<file path="config.mk">
export PLATFORM = asap7
export DESIGN_NAME = vga_draw_arbiter_flat
export DESIGN_NICKNAME = d
export VERILOG_FILES = /design/src/rtl/vga_draw_arbiter_pkg.sv /design/src/rtl/vga_draw_arbiter_if.sv /design/src/rtl/vga_draw_arbiter_rr_arbiter.sv /design/src/rtl/vga_draw_arbiter.sv /design/src/flat_wrapper.sv
export SDC_FILE = /design/constraint.sdc
export NUM_CORES = 1
export LEC_CHECK = 0
export BUFFER_PORTS_ARGS = -buffer_cell BUFx3_ASAP7_75t_R
export CELL_PAD_IN_SITES_DETAIL_PLACEMENT = 0
export CELL_PAD_IN_SITES_GLOBAL_PLACEMENT = 1
export CORE_UTILIZATION = 40
export CORNER = WC
export DETAILED_ROUTE_END_ITERATION = 12
export PLACE_DENSITY = 0.86
export SLEW_MARGIN = 20
export SYNTH_ARGS = -nofsm -noshare
export SYNTH_HDL_FRONTEND = slang
export SYNTH_SLANG_ARGS = --single-unit
</file>
<file path="constraint.sdc">
# times in ps, capacitances in fF
create_clock -name clk -period 893 [get_ports clk]
set_input_delay 178.6 -clock clk [delete_from_list [all_inputs] [get_ports clk]]
set_output_delay 178.6 -clock clk [all_outputs]
set_load 5 [all_outputs]
</file>
<file path="src/rtl/vga_draw_arbiter_pkg.sv">
// Shared constants and FSM encoding for the breakout VGA draw path.
package vga_draw_arbiter_pkg;

  localparam int N_REQ    = 3;
  localparam int X_W      = 9;
  localparam int Y_W      = 8;
  localparam int W_W      = 6;
  localparam int H_W      = 4;
  localparam int COLOUR_W = 3;
  localparam int SCREEN_W = 320;
  localparam int SCREEN_H = 240;

  localparam int REQ_PADDLE = 0;
  localparam int REQ_BALL   = 1;
  localparam int REQ_BRICK  = 2;

  typedef enum logic [1:0] {
    ST_IDLE = 2'd0,
    ST_SCAN = 2'd1,
    ST_DONE = 2'd2
  } state_t;

endpackage

</file>
<file path="src/rtl/vga_draw_arbiter_if.sv">
// Requester-side bus: rectangle requests in, grant/done back out.
interface vga_draw_arbiter_if #(
  parameter int N_REQ    = vga_draw_arbiter_pkg::N_REQ,
  parameter int X_W      = vga_draw_arbiter_pkg::X_W,
  parameter int Y_W      = vga_draw_arbiter_pkg::Y_W,
  parameter int W_W      = vga_draw_arbiter_pkg::W_W,
  parameter int H_W      = vga_draw_arbiter_pkg::H_W,
  parameter int COLOUR_W = vga_draw_arbiter_pkg::COLOUR_W
) ();

  logic [N_REQ-1:0]          req;
  logic [N_REQ*X_W-1:0]      req_x;
  logic [N_REQ*Y_W-1:0]      req_y;
  logic [N_REQ*W_W-1:0]      req_w;
  logic [N_REQ*H_W-1:0]      req_h;
  logic [N_REQ*COLOUR_W-1:0] req_colour;
  logic [N_REQ-1:0]          grant;
  logic [N_REQ-1:0]          done;

  modport master (
    output req, req_x, req_y, req_w, req_h, req_colour,
    input  grant, done
  );

  modport slave (
    input  req, req_x, req_y, req_w, req_h, req_colour,
    output grant, done
  );

endinterface

</file>
<file path="src/rtl/vga_draw_arbiter_rr_arbiter.sv">
// Round-robin picker: combinational winner search from ptr, plus the ptr register.
module rr_arbiter #(
  parameter int N_REQ = 3,
  parameter int IDX_W = 2
) (
  input  logic             clk,
  input  logic             reset,
  input  logic [N_REQ-1:0] req,
  input  logic             accept,
  output logic [N_REQ-1:0] grant_oh,
  output logic [IDX_W-1:0] grant_idx,
  output logic             any_req
);

  logic [IDX_W-1:0] ptr;
  int unsigned      cand;

  // First asserted request at or after ptr, wrapping modulo N_REQ.
  always_comb begin
    grant_oh  = '0;
    grant_idx = '0;
    any_req   = 1'b0;
    cand      = 0;
    for (int unsigned k = 0; k < N_REQ; k++) begin
      cand = (32'(ptr) + k) % N_REQ;
      if (!any_req && req[cand]) begin
        any_req        = 1'b1;
        grant_idx      = IDX_W'(cand);
        grant_oh[cand] = 1'b1;
      end
    end
  end

  // Pointer moves to the slot after the winner on every acceptance.
  always_ff @(posedge clk or posedge reset) begin
    if (reset)
      ptr <= '0;
    else if (accept)
      ptr <= (grant_idx == IDX_W'(N_REQ - 1)) ? '0 : grant_idx + IDX_W'(1);
  end

endmodule

</file>
<file path="src/rtl/vga_draw_arbiter.sv">
// Arbitrates rectangle fill requests and rasters the winner onto the VGA plotter port.
module vga_draw_arbiter
  import vga_draw_arbiter_pkg::*;
#(
  parameter int N_REQ    = vga_draw_arbiter_pkg::N_REQ,
  parameter int X_W      = vga_draw_arbiter_pkg::X_W,
  parameter int Y_W      = vga_draw_arbiter_pkg::Y_W,
  parameter int W_W      = vga_draw_arbiter_pkg::W_W,
  parameter int H_W      = vga_draw_arbiter_pkg::H_W,
  parameter int COLOUR_W = vga_draw_arbiter_pkg::COLOUR_W,
  parameter int SCREEN_W = vga_draw_arbiter_pkg::SCREEN_W,
  parameter int SCREEN_H = vga_draw_arbiter_pkg::SCREEN_H
) (
  input  logic                clk,
  input  logic                reset,
  vga_draw_arbiter_if.slave   bus,
  output logic                busy,
  output logic [X_W-1:0]      vga_x,
  output logic [Y_W-1:0]      vga_y,
  output logic [COLOUR_W-1:0] vga_colour,
  output logic                vga_plot
);

  localparam int IDX_W = (N_REQ > 1) ? $clog2(N_REQ) : 1;

  state_t              state;
  logic [X_W-1:0]      x0;
  logic [Y_W-1:0]      y0;
  logic [W_W-1:0]      w0;
  logic [H_W-1:0]      h0;
  logic [COLOUR_W-1:0] col;
  logic [W_W-1:0]      cx;
  logic [H_W-1:0]      cy;
  logic                scan_end;

  logic [N_REQ-1:0] win_oh;
  logic [IDX_W-1:0] win_idx;
  logic             win_any;
  logic             accept;
  logic [X_W-1:0]   px;
  logic [Y_W-1:0]   py;
  logic             on_screen;
  logic             last_px;

  // DONE can accept directly so a held request is served on the edge after done.
  assign accept = (state != ST_SCAN) && win_any;
  assign busy   = (state != ST_IDLE);

  rr_arbiter #(
    .N_REQ (N_REQ),
    .IDX_W (IDX_W)
  ) u_rr (
    .clk       (clk),
    .reset     (reset),
    .req       (bus.req),
    .accept    (accept),
    .grant_oh  (win_oh),
    .grant_idx (win_idx),
    .any_req   (win_any)
  );

  // Current pixel address (wrapping adds) and its visibility.
  always_comb begin
    px        = x0 + X_W'(cx);
    py        = y0 + Y_W'(cy);
    on_screen = ((X_W+1)'(px) < (X_W+1)'(SCREEN_W)) &&
                ((Y_W+1)'(py) < (Y_W+1)'(SCREEN_H));
    last_px   = (cx == w0 - W_W'(1)) && (cy == h0 - H_W'(1));
  end

  // Zero-size rectangles enter SCAN with scan_end already set, giving the same
  // done timing (edge T+1) as the general w*h+1 case without plotting anything.
  // FSM, request latches, scan counters and registered VGA/handshake outputs.
  always_ff @(posedge clk or posedge reset) begin
    if (reset) begin
      state      <= ST_IDLE;
      x0         <= '0;
      y0         <= '0;
      w0         <= '0;
      h0         <= '0;
      col        <= '0;
      cx         <= '0;
      cy         <= '0;
      scan_end   <= 1'b0;
      bus.grant  <= '0;
      bus.done   <= '0;
      vga_x      <= '0;
      vga_y      <= '0;
      vga_colour <= '0;
      vga_plot   <= 1'b0;
    end else begin
      case (state)
        ST_IDLE, ST_DONE: begin
          bus.done <= '0;
          vga_plot <= 1'b0;
          if (accept) begin
            x0        <= bus.req_x[win_idx*X_W +: X_W];
            y0        <= bus.req_y[win_idx*Y_W +: Y_W];
            w0        <= bus.req_w[win_idx*W_W +: W_W];
            h0        <= bus.req_h[win_idx*H_W +: H_W];
            col       <= bus.req_colour[win_idx*COLOUR_W +: COLOUR_W];
            cx        <= '0;
            cy        <= '0;
            scan_end  <= (bus.req_w[win_idx*W_W +: W_W] == '0) ||
                         (bus.req_h[win_idx*H_W +: H_W] == '0);
            bus.grant <= win_oh;
            state     <= ST_SCAN;
          end else begin
            state <= ST_IDLE;
          end
        end
        ST_SCAN: begin
          if (scan_end) begin
            vga_plot  <= 1'b0;
            bus.done  <= bus.grant;
            bus.grant <= '0;
            state     <= ST_DONE;
          end else begin
            vga_x      <= px;
            vga_y      <= py;
            vga_colour <= col;
            vga_plot   <= on_screen;
            if (last_px) begin
              scan_end <= 1'b1;
            end else if (cx == w0 - W_W'(1)) begin
              cx <= '0;
              cy <= cy + H_W'(1);
            end else begin
              cx <= cx + W_W'(1);
            end
          end
        end
        default: state <= ST_IDLE;
      endcase
    end
  end

endmodule

</file>
<file path="src/flat_wrapper.sv">
// flat-port wrapper written by rule: the top's interface ports become plain ports
module vga_draw_arbiter_flat import vga_draw_arbiter_pkg::*;
#(
  parameter int N_REQ    = vga_draw_arbiter_pkg::N_REQ,
  parameter int X_W      = vga_draw_arbiter_pkg::X_W,
  parameter int Y_W      = vga_draw_arbiter_pkg::Y_W,
  parameter int W_W      = vga_draw_arbiter_pkg::W_W,
  parameter int H_W      = vga_draw_arbiter_pkg::H_W,
  parameter int COLOUR_W = vga_draw_arbiter_pkg::COLOUR_W,
  parameter int SCREEN_W = vga_draw_arbiter_pkg::SCREEN_W,
  parameter int SCREEN_H = vga_draw_arbiter_pkg::SCREEN_H
)
  (clk, reset, busy, vga_x, vga_y, vga_colour, vga_plot, bus_req, bus_req_x, bus_req_y, bus_req_w, bus_req_h, bus_req_colour, bus_grant, bus_done);
  vga_draw_arbiter_if #(.N_REQ(N_REQ), .X_W(X_W), .Y_W(Y_W), .W_W(W_W), .H_W(H_W), .COLOUR_W(COLOUR_W)) bus_i ();
  input  logic clk;
  input  logic reset;
  output logic busy;
  output logic [X_W-1:0] vga_x;
  output logic [Y_W-1:0] vga_y;
  output logic [COLOUR_W-1:0] vga_colour;
  output logic vga_plot;
  input wire logic [$bits(bus_i.req)-1:0] bus_req;
  input wire logic [$bits(bus_i.req_x)-1:0] bus_req_x;
  input wire logic [$bits(bus_i.req_y)-1:0] bus_req_y;
  input wire logic [$bits(bus_i.req_w)-1:0] bus_req_w;
  input wire logic [$bits(bus_i.req_h)-1:0] bus_req_h;
  input wire logic [$bits(bus_i.req_colour)-1:0] bus_req_colour;
  output wire logic [$bits(bus_i.grant)-1:0] bus_grant;
  output wire logic [$bits(bus_i.done)-1:0] bus_done;
  assign bus_i.req = bus_req;
  assign bus_i.req_x = bus_req_x;
  assign bus_i.req_y = bus_req_y;
  assign bus_i.req_w = bus_req_w;
  assign bus_i.req_h = bus_req_h;
  assign bus_i.req_colour = bus_req_colour;
  assign bus_grant = bus_i.grant;
  assign bus_done = bus_i.done;
  vga_draw_arbiter #(.N_REQ(N_REQ), .X_W(X_W), .Y_W(Y_W), .W_W(W_W), .H_W(H_W), .COLOUR_W(COLOUR_W), .SCREEN_W(SCREEN_W), .SCREEN_H(SCREEN_H)) u_core (.clk(clk), .reset(reset), .bus(bus_i), .busy(busy), .vga_x(vga_x), .vga_y(vga_y), .vga_colour(vga_colour), .vga_plot(vga_plot));
endmodule
</file>
# == Word level (Yosys, flattened, before mapping) ==
# Cells that the tools add are included.
# totals
n_memories,0
mem_bits_rw,0
rom_bits,0
register_bits,72
latchBits,0
output_inout_bits,28
# op_classes
n_reduce_logical,24
magnitude_cmp,8
n_shift,5
div_mod_pow,3
n_addsub,9
muxes,46
n_eq_ne,11
bitwise_logic,3
n_mul,3
# op_table
op,count
greater-or-equal comparator 32 x 1 -> 1 bit (second input constant),3
less-than comparator 32 x 3 -> 1 bit (second input constant),3
modulo 32 x 2 -> 32 bit (second input constant),2
modulo 2 x 2 -> 32 bit (second input constant),1
indexed part select 27 x 7 -> 9 bit,1
2-to-1 mux 6 bit,4
indexed part select 24 x 6 -> 8 bit,1
2-to-1 mux 3 bit,6
indexed part select 18 x 6 -> 6 bit,1
2-to-1 mux 4 bit,4
2-to-1 mux 1 bit,14
one-hot mux 3 bit (2 select lines),2
one-hot mux 6 bit (2 select lines),1
indexed part select 12 x 5 -> 4 bit,1
2-to-1 mux 2 bit,5
adder 9 x 6 -> 9 bit,1
less-than comparator 9 bit (second input constant),1
indexed part select 9 x 5 -> 3 bit,1
adder 8 x 4 -> 8 bit,1
logical AND 1 bit,8
less-than comparator 8 bit (second input constant),1
multiplier 2 x 2 -> 4 bit (second input constant),2
!= test 2 x 1 -> 1 bit (second input constant),4
one-hot mux 4 bit (2 select lines),1
30 further kinds,43

# == Logic depth before layout (Yosys ltp) ==
# Gate-level depths: netlist (run 1).
# logic_depth
word_depth,16
depth_mapped,12
ltp_nobuf,12

# == By module ==
# Synthesis (run 1) repeated with hierarchy kept, for this count alone.
# hier_totals
cells_unflattened,526
area_unflattened_um2,70.771
# by_module_without_submodules
mod,seq_area_each_um2,n_inst,cells_each,area_per_inst_um2
vga_draw_arbiter,26.536,1,498,67.666
rr_arbiter,0.758,1,28,3.106

# == Worst setup path after synthesis (run 1) ==
# No wires, ideal clock.
# synth_timing
path_type,register to register
start,reg u_core.cx[0]
end,reg u_core.vga_plot
arrival_ps,597.4
t_required_ps,879.3
path_slack_ps,281.9
stages_incl_launch_ff,13
cell_sequence,DFFASRHQNx1 NOR2x1 FAx1 INVx1 FAx1 MAJx2 MAJx2 INVx1 FAx1 OR3x1 INVx1 OR3x1 AO33x2
# synth_between
elab_chain_cells,5
# synth_lines
item,line_no,text
from (decl),vga_draw_arbiter.sv:32,logic [W_W-1:0] cx;
from (signal assigned),vga_draw_arbiter.sv:129,cx <= cx + W_W'(1);
adder 9 x 6 -> 9 bit,vga_draw_arbiter.sv:64,px = x0 + X_W'(cx);
less-than comparator 9 bit,vga_draw_arbiter.sv:66,on_screen = ((X_W+1)'(px) < (X_W+1)'(SCREEN_W)) &&
logical AND 1 bit,vga_draw_arbiter.sv:66,
2-to-1 mux 1 bit,vga_draw_arbiter.sv:113,if (scan_end) begin
one-hot mux 1 bit (2 select lines),vga_draw_arbiter.sv:92,case (state)
to (signal assigned),vga_draw_arbiter.sv:122,vga_plot <= on_screen;
to (decl),vga_draw_arbiter.sv:21,output logic vga_plot
# No other way between the ends.
# A chain may end at the register's enable or synchronous reset.

# == Worst setup path in the final report (run 1) ==
# layout_timing
start,reg u_core.cx[0]
end,reg u_core.vga_x[8]
# layout_between
elab_chain_cells,1
# layout_lines
item,line_no,text
adder 9 x 6 -> 9 bit,vga_draw_arbiter.sv:64,
to (signal assigned),vga_draw_arbiter.sv:119,vga_x <= px;
to (decl),vga_draw_arbiter.sv:18,"output logic [X_W-1:0] vga_x,"
# No other way between the ends.

==> results.py, run 1 <==
metrics = {
    "global_routing": {
        "grt_use_total_pct": 8.32,
        "grt_max_degree": 52,
        "grt_pass1_wl_um": 2500,
        "grt_pass1_vias": 5089,
        "gr-total-overflow": 0,
    },
    "detailed_routing": {
        "routed-wl-m3_um": 686,
        "wl_m4_um": 168,
        "wl_um": 1530,
        "drcViolationCount": 0,
        "vias": 5243,
        "postRouteAntennaNets": 0,
        "dr.pass1.iters": 4,
        "wire_per_inst_um": 1.88,
        "drtIter0Drc": 89,
        "m2_length_um": 603,
        "vias_per_cell": 6.43,
    },
    "yosys": {
        "avgSynthCellArea_sq_um": 0.131,
        "yosysWarnings": 1,
        "yosysSeqAreaShare_pct": 38.4,
        "synth_area_sq_um": 71.1,
        "synth_cells": 541,
        "ys_ff_latch": 72,
        "synthFlopType": "DFFASRHQNx1",
        "yosysUniqueCellTypes": 41,
        "ys_async_sr_fraction_pct": 100,
    },
    "sta": {
        "final.setup.worst_slack_ps": 246,
        "setup_violations": 0,
        "fmax_mhz": 1540,
        "min_period_over_period_pct": 72.5,
        "rsz0062_at_grt": "false",
        "drv_slew": 0,
        "worst_clock_skew_ps": 6.77,
        "min_period_ps": 647,
        "hold_viol": 0,
        "finalSetupTns_ps": 0,
        "tightest_slew_ps": 208,
        "relSlewSlack_pct": 34.9,
    },
    "floorplan": {
        "die_area_sq_um": 235,
        "dieWidth_um": 15.3,
        "start_util_pct": 40.5,
        "pin_count": 123,
        "core_sq_um": 176,
        "core.rowCount": 49,
        "fp.dieH_um": 15.3,
    },
    "power": {
        "ir_drop_v": 0.00134,
        "leakage_nw": 866,
        "power.density_nw_per_um2": 5750,
    },
    "critical_path": {
        "path_delay_family": "adder cells",
        "endpoint_kind": "flop",
        "crit_start": "u_core.cx[0]$_DFFE_PP0P_",
        "crit_type": "reg -> reg",
        "path_buf_inv": 2,
        "slowest_delay_ps": 124,
        "crit_required_ps": 981,
        "regToRegStartpoint": "u_core.cx[0]$_DFFE_PP0P_",
        "cp_common_cell": "FAx1",
        "path_cells": "NOR2x1 > FAx1 > INVx1 > FAx1 > MAJx2 > MAJx2 > INVx1 > FAx1 > OR3x1 > XNOR2x2 > AND2x2 > AO21x1",
        "cp-start-kind": "flop",
        "critPathMaxFanout": 7,
        "cp.arrival_ps": 735,
        "critPathSlowestCell": "DFFASRHQNx1",
    },
    "layout": {
        "final_cell_area_sq_um": 86.7,
        "nets": 815,
        "utilization_pct": 49.3,
        "syn_to_final_growth_pct": 21.8,
        "drive_above_1_share_pct": 42.0,
        "fin_cells": 815,
        "diodes": 0,
    },
    "run_status": {
        "outcome": "complete, no violations",
    },
    "clock_network": {
        "ctsHoldBuffers": 0,
        "cts-root-buf": "BUFx4",
        "cts_setup_buffers": 0,
        "cts_buffer_depth": 2,
        "cts_tree": "done",
        "insertion_delay_ps": 93,
        "cts_buffers": 9,
        "clk_pin_slew_ps": 37,
        "htree_num_levels": 3,
        "cts_resized": 0,
        "clock-sinks": 72,
    },
    "run": {
        "cap_viol_max_count": 0,
    },
    "placement": {
        "placed_cell_area_sq_um": 84.5,
        "place.gp.congestion": 0.547,
        "dpl.hpwl_um": 1230,
        "place_ws_ps": 240,
        "portBuffers": 122,
        "placedCellCount": 798,
    },
    "worst_hold_path": {
        "hold_class": "in -> async",
    },
}
flip-flops by register name (all words and copies together) (netlist names), 3 cells and up:
name	count
u_core.vga_x	9
u_core.x0	9
u_core.vga_y	8
u_core.y0	8
u_core.cx	6
u_core.w0	6
u_core.cy	4
u_core.h0	4
u_core.bus.done	3
u_core.bus.grant	3
u_core.col	3
u_core.vga_colour	3
where the power goes:
part           switching, mW  internal (mW)
Sequential            0.0291          0.124
Combinational          0.152          0.145
Clock                 0.0270         0.0199
Total                  0.208          0.289
synth_stat cells (4+ instances only):
| cell type | n | area share (%) |
|---|---|---|
| BUFx3 | 4 | 0.49 |
| BUFx2 | 28 | 2.9 |
| AO21x1 | 68 | 8.4 |
| AOI21x1 | 8 | 1.3 |
| OR3x1 | 18 | 2.2 |
| OR4x1 | 5 | 0.72 |
| AND3x1 | 19 | 2.3 |
| NAND2x1 | 26 | 3.2 |
| NOR2x1 | 10 | 1.2 |
| INVx1 | 77 | 4.7 |
| AND2x2 | 41 | 5.0 |
| FAx1 | 7 | 2.0 |
| DFFASRHQNx1 | 72 | 38 |
| OAI21x1 | 12 | 2.0 |
| BUFx6f | 6 | 1.2 |
| OR2x2 | 25 | 3.1 |
| OA21x2 | 27 | 3.9 |
| AND4x2 | 4 | 0.66 |
| XNOR2x2 | 12 | 2.7 |
| OA211x2 | 32 | 5.2 |
| OAI22x1 | 9 | 1.8 |
layer usage:
metal / GRT usage, % / share of wire [%] / vias to the layer above
M7: 0 / 0 / -
M6: 0 / 0 / 0
M5: 2.70 / 4.6 / 0
M4: 3.66 / 11 / 62
M3: 15.1 / 45 / 295
M2: 19.5 / 39 / 2831
M1: - / - / 2055
through the flow:
stage | hold WS [ps] | power, mW
floorplan | 100 | 0.414
global placement | 102 | 0.449
detailed placement | 103 | 0.453
CTS | 100 | 0.499
global route | 77.7 | 0.520
finish | 84.9 | 0.498
cell families after synthesis:
logic type	Yosys count	share of synthesized area, %
fa+ha+maj	9	2.38
simple gates	159	20.8
flops	72	38.4
xor+xnor	16	3.63
buf+inv	119	10.1
other cells	1	0.0615
compound gates	165	24.7
final timing paths:
path,to,slack [ps],cells past startpoint
worst min-delay path,u_core.cx[5]$_DFFE_PP0P_,85,2
worst max register to register,u_core.vga_x[8]$_DFFE_PP0P_,246,12
worst min register to register,u_core.vga_colour[1]$_DFFE_PP0P_,100,2
max in group asynchronous,u_core.state[1]$_DFFE_PP0P_,640,4
min in group clk,u_core.vga_colour[1]$_DFFE_PP0P_,100,2
worst max-delay path,u_core.vga_x[8]$_DFFE_PP0P_,246,12
layout make-up:
class / instances / area [sq um]
Clock buffer: 11 / 1.17
Clock inverter: 4 / 0.365
Fill cell: 955 / 89.1
Inverter: 78 / 3.46
Multi-Input combinational cell: 349 / 36.6
Sequential cell: 72 / 27.3
Tap cell: 98 / 2.86
Tie cell: 72 / 3.15
Timing Repair Buffer: 131 / 11.8
placed cells by master, fill, tap and decap left out, types with 9 or more instances in the layout:
cell         count
BUFx4            9
OAI22x1          9
DFFASRHQNx1     72
TIEHIx1         72
NOR2x1          10
OR3x1           18
AND3x1          19
NAND2x1         26
AO21x1          68
OR2x2           25
OAI21x1         12
AND2x2          41
BUFx3          122
INVx1           76
OA211x2         32
XNOR2x2         12
OA21x2          27
Power figures use the tool's default switching activity.
==> run 2, diff against run 1 <==
==> constraint.sdc (replaced) <==
# times in ps, capacitances in fF
create_clock -name clk -period 604 [get_ports clk]
set_input_delay 120.8 -clock clk [delete_from_list [all_inputs] [get_ports clk]]
set_output_delay 120.8 -clock clk [all_outputs]
set_load 5 [all_outputs]
==> run 2 against run 1 <==
Die area unchanged. Combinational power rose by 53%. First-iteration DRC count grew 61%. Cell area is 1.0% higher. Sequential power grew 42%. Critical endpoint is now u_core.vga_x[6]$_DFFE_PP0P_. Largest cell class unchanged.
==> results.py, run 2 (synthesis gave the netlist of run 1 again) <==
metrics = {
    "detailed_routing": {
        "vias": 5407,
        "wl_um": 1530,
        "drcViolationCount": 0,
        "postRouteAntennaNets": 0,
        "vias_per_cell": 6.54,
        "dr.pass1.iters": 4,
        "drtIter0Drc": 143,
        "wire_per_inst_um": 1.85,
    },
    "clock_network": {
        "cts_tree": "done",
        "clock-sinks": 72,
        "cts_buffer_depth": 2,
        "clk_pin_slew_ps": 34,
        "cts-root-buf": "BUFx4",
        "htree_num_levels": 3,
        "insertion_delay_ps": 92,
        "cts_resized": 0,
        "cts_buffers": 9,
    },
    "run": {
        "cap_viol_max_count": 0,
    },
    "sta": {
        "min_period_over_period_pct": 94.8,
        "setup_violations": 0,
        "drv_slew": 0,
        "relSlewSlack_pct": 26.8,
        "final.setup.worst_slack_ps": 31.2,
        "rsz0062_at_grt": "false",
        "fmax_mhz": 1750,
        "worst_clock_skew_ps": 7.04,
        "min_period_ps": 573,
        "tightest_slew_ps": 234,
        "hold_viol": 0,
    },
    "critical_path": {
        "cp.arrival_ps": 637,
        "regToRegStartpoint": "u_core.x0[0]$_DFFE_PP0P_",
        "critPathMaxFanout": 3,
        "cp-start-kind": "flop",
        "rr_worst_depth": 12,
        "endpoint_kind": "flop",
        "crit_start": "u_core.x0[0]$_DFFE_PP0P_",
        "crit_required_ps": 668,
        "crit_type": "reg -> reg",
    },
    "layout": {
        "syn_to_final_growth_pct": 23.1,
        "largestRegisters": "u_core.vga_x x9, u_core.x0 x9",
        "diodes": 0,
        "final_cell_area_sq_um": 87.6,
        "drive_above_1_share_pct": 43.1,
        "nets": 826,
        "final_cell_mix": "BUFx3 (123), INVx1 (75), DFFASRHQNx1 (72), TIEHIx1 (72), AO21x1 (68)",
        "fin_cells": 827,
        "layout_commonest_cell": "BUFx3",
    },
    "placement": {
        "place.gp.congestion": 0.566,
        "place_ws_ps": 24.7,
        "placedCellCount": 810,
        "placed_cell_area_sq_um": 85.7,
        "dpl.hpwl_um": 1270,
        "portBuffers": 122,
    },
    "power": {
        "power.density_nw_per_um2": 8600,
        "leakage_nw": 884,
        "ir_drop_v": 0.00176,
        "fin_total_pwr_mw": 0.753,
    },
    "floorplan": {
        "dieWidth_um": 15.3,
        "core_sq_um": 176,
        "core.rowCount": 49,
        "fp.dieH_um": 15.3,
        "start_util_pct": 40.5,
        "die_area_sq_um": 235,
        "pin_count": 123,
    },
    "global_routing": {
        "grt_max_degree": 50,
        "gr-total-overflow": 0,
        "grt_pass1_wl_um": 2480,
        "grt_use_total_pct": 8.23,
        "grt_pass1_vias": 5200,
    },
    "worst_hold_path": {
        "whs_path_depth": 3,
        "hold_class": "in -> reg",
        "hold_path_startpoint": "bus_req_w[15]",
    },
    "run_status": {
        "outcome": "complete, no violations",
    },
}
-- run 2: timing repair --
item,CTS,global route
hold buffers,0,0
endpoints found under the setup margin,0,2
setup buffers,0,1
endpoints found under the hold margin,0,0
-- run 2: final timing paths --
check,slack [ps],to
setup reg to reg,31,u_core.vga_x[6]$_DFFE_PP0P_
hold / removal,61,u_core.w0[3]$_DFFE_PP0P_
min in group asynchronous,70,u_core.cy[2]$_DFFE_PP0P_
max in group asynchronous,377,u_core.y0[2]$_DFFE_PP0P_
hold reg to reg,100,u_core.vga_colour[2]$_DFFE_PP0P_
setup / recovery,31,u_core.vga_x[6]$_DFFE_PP0P_
-- run 2: power breakdown --
| group | internal (mW) | switching, mW |
|---|---|---|
| clock | 0.0385 | 0.0392 |
| combinational | 0.220 | 0.237 |
| sequential | 0.184 | 0.0345 |
| total | 0.442 | 0.310 |
-- run 2: metrics by stage --
stage | TNS, ps | utilization, % | hold WS [ps]
after detailed placement | 0 | 48.7 | 104
after CTS | 0 | 49.8 | 58.2
after global placement | 0 | 48.7 | 103
after global routing | 0 | 49.8 | 58.4
after floorplan | -8.51 | - | 100
final | 0 | 49.8 | 61.0
-- run 2: layout make-up --
type,instances,area [sq um]
clock buffer,13,1.55
clock inverter,3,0.277
fill,916,88.2
inverter,78,3.47
multi-input combinational,349,36.6
sequential,72,27.3
tap,98,2.86
tie,72,3.15
timing repair buffer,142,12.3
-- run 2: per-layer routing --
layer,vias to the layer above,routed length (um),GRT usage (%)
M1,2079,-,-
M2,2914,570,18.8
M3,349,710,15.5
M4,65,174,3.11
M5,0,72,3.06
M6,0,0,0
M7,-,0,0
-- run 2: critical path: stages (launching register included) --
cell	delay [ps]
DFFASRHQNx1	104
NOR2x1	38
FAx1	37
INVx1	29
FAx1	48
MAJx2	49
MAJx2	35
INVx2	13
FAx1	35
BUFx2	48
XNOR2x2	56
NAND2x1	16
OA21x2	37
==> run 3, diff against run 2 <==
--- a/config.mk
+++ b/config.mk
@@ -10,6 +10,7 @@
 export CELL_PAD_IN_SITES_GLOBAL_PLACEMENT = 1
 export CORE_UTILIZATION = 40
 export CORNER = WC
+export CTS_BUF_LIST = BUFx2_ASAP7_75t_R
 export DETAILED_ROUTE_END_ITERATION = 12
 export PLACE_DENSITY = 0.86
 export SLEW_MARGIN = 20
==> run 3 against run 2 <==
Combinational power is essentially flat. Register-to-register slack worse by 6 ps. Sequential share of layout area rose by 0.23 points. Fmax shrank 1.0%. Critical path depth did not move.
==> results.py, run 3 (synthesis gave the netlist of run 1 again) <==
metrics = {
    "run_status": {
        "outcome": "complete, no violations",
    },
    "critical_path": {
        "crit_type": "reg -> reg",
        "crit_required_ps": 677,
        "endpoint_kind": "flop",
        "cp-start-kind": "flop",
        "cp.arrival_ps": 651,
        "critPathMaxFanout": 3,
    },
    "layout": {
        "drive_above_1_share_pct": 43.1,
        "layout_commonest_cell": "BUFx3",
        "fin_cells": 827,
        "diodes": 0,
        "largestRegisters": "u_core.vga_x x9, u_core.x0 x9",
        "final_cell_area_sq_um": 86.9,
        "nets": 826,
        "utilization_pct": 49.5,
        "syn_to_final_growth_pct": 22.2,
        "final_cell_mix": "BUFx3 (123), INVx1 (75), DFFASRHQNx1 (72), TIEHIx1 (72), AO21x1 (68)",
    },
    "power": {
        "power.internal_mw": 0.419,
        "p_seq_share_pct": 29.8,
        "p_sw_mw": 0.310,
        "clockPowerShare_pct": 7.6,
        "combPwrFrac_pct": 62.6,
        "leakage_nw": 869,
        "power.density_nw_per_um2": 8410,
        "ir_drop_v": 0.00188,
        "switching_share_pct": 42.5,
        "fin_total_pwr_mw": 0.731,
    },
    "detailed_routing": {
        "postRouteAntennaNets": 0,
        "m2_length_um": 568,
        "drcViolationCount": 0,
        "vias_per_cell": 6.52,
        "wl_m4_um": 178,
        "routed-wl-m3_um": 712,
        "vias": 5392,
        "dr.pass1.iters": 3,
        "wl_um": 1530,
        "wire_per_inst_um": 1.85,
        "drtIter0Drc": 155,
    },
    "sta": {
        "min_period_ps": 579,
        "final.setup.worst_slack_ps": 25.2,
        "drv_slew": 0,
        "worst_clock_skew_ps": 10.9,
        "setup_violations": 0,
        "min_period_over_period_pct": 95.8,
        "hold_viol": 0,
        "fmax_mhz": 1730,
        "tightest_slew_ps": 233,
        "rsz0062_at_grt": "false",
        "relSlewSlack_pct": 27.2,
    },
    "floorplan": {
        "dieWidth_um": 15.3,
        "core_sq_um": 176,
        "start_util_pct": 40.5,
        "die_area_sq_um": 235,
        "core.rowCount": 49,
        "fp.dieH_um": 15.3,
        "pin_count": 123,
    },
    "global_routing": {
        "grt_pass1_wl_um": 2480,
        "grt_pass1_vias": 5177,
        "grt_use_total_pct": 8.24,
        "gr-total-overflow": 0,
        "grt_max_degree": 50,
    },
    "clock_network": {
        "cts_setup_buffers": 0,
        "ctsHoldBuffers": 0,
        "cts_buffers": 9,
        "cts_resized": 0,
        "clk_pin_slew_ps": 55,
        "htree_num_levels": 3,
        "cts_tree": "done",
        "cts-root-buf": "BUFx2",
        "insertion_delay_ps": 100,
        "clock-sinks": 72,
        "cts_buffer_depth": 2,
    },
    "placement": {
        "place_ws_ps": 24.7,
        "placed_cell_area_sq_um": 85.7,
        "dpl.hpwl_um": 1270,
        "place.gp.congestion": 0.566,
        "portBuffers": 122,
        "placedCellCount": 810,
    },
    "run": {
        "cap_viol_max_count": 0,
    },
    "worst_hold_path": {
        "hold_class": "in -> reg",
    },
}
run 3: cell types whose count changed in the layout (fill, tap and decap cells not counted):
cell	change
BUFx2	+9
BUFx4	-9
INVx2	+3
BUFx8	-2
BUFx10	-1
run 3: path summary, 6_finish.rpt:
kind | start | end | slack (ps) | depth (start not counted)
setup reg to reg | u_core.x0[0]$_DFFE_PP0P_ | u_core.vga_x[6]$_DFFE_PP0P_ | 25 | 12
hold reg to reg | u_core.col[2]$_DFFE_PP0P_ | u_core.vga_colour[2]$_DFFE_PP0P_ | 99 | 2
max in group asynchronous | reset | u_core.y0[2]$_DFFE_PP0P_ | 384 | 3
min in group asynchronous | reset | u_core.cy[2]$_DFFE_PP0P_ | 58 | 2
setup / recovery | u_core.x0[0]$_DFFE_PP0P_ | u_core.vga_x[6]$_DFFE_PP0P_ | 25 | 12
hold / removal | bus_req_w[15] | u_core.w0[3]$_DFFE_PP0P_ | 48 | 3
run 3: worst max-delay path, stage by stage, from the launching register on:
cell         delay [ps]
DFFASRHQNx1         104
NOR2x1               35
FAx1                 37
INVx1                27
FAx1                 58
MAJx2                53
MAJx2                35
INVx2                13
FAx1                 35
BUFx2                48
XNOR2x2              56
NAND2x1              16
OA21x2               37
run 3: area by class of cell:
| class | count | area, sq um |
|---|---|---|
| clock buffers | 10 | 0.729 |
| clock inverters | 6 | 0.452 |
| fillers | 924 | 88.8 |
| inverters | 78 | 3.47 |
| multi-input cells | 349 | 36.6 |
| flip-flops and latches | 72 | 27.3 |
| well taps | 98 | 2.86 |
| tie cells | 72 | 3.15 |
| repair buffers | 142 | 12.3 |
run 3: metal layers:
layer | track usage, % | vias up | share of wire (%)
M5 | 2.85 | 0 | 4.5
M2 | 18.8 | 2896 | 37
M3 | 15.6 | 355 | 47
M7 | 0 | - | 0
M6 | 0 | 0 | 0
M4 | 3.37 | 62 | 12
M1 | - | 2079 | -
run 3: stage by stage:
step	hold slack, ps	setup TNS (ps)
floorplan	100	-8.51
global placement	103	0
detailed placement	104	0
CTS	45.8	0
global route	38.1	0
finish	48.0	0
run 3: power groups by stage:
stage	registers, mW	clock network [mW]	logic [mW]
floorplan	0.217	0	0.394
global placement	0.220	0	0.451
detailed placement	0.221	0	0.458
CTS	0.218	0.0560	0.458
global route	0.221	0.0600	0.480
finish	0.217	0.0559	0.457
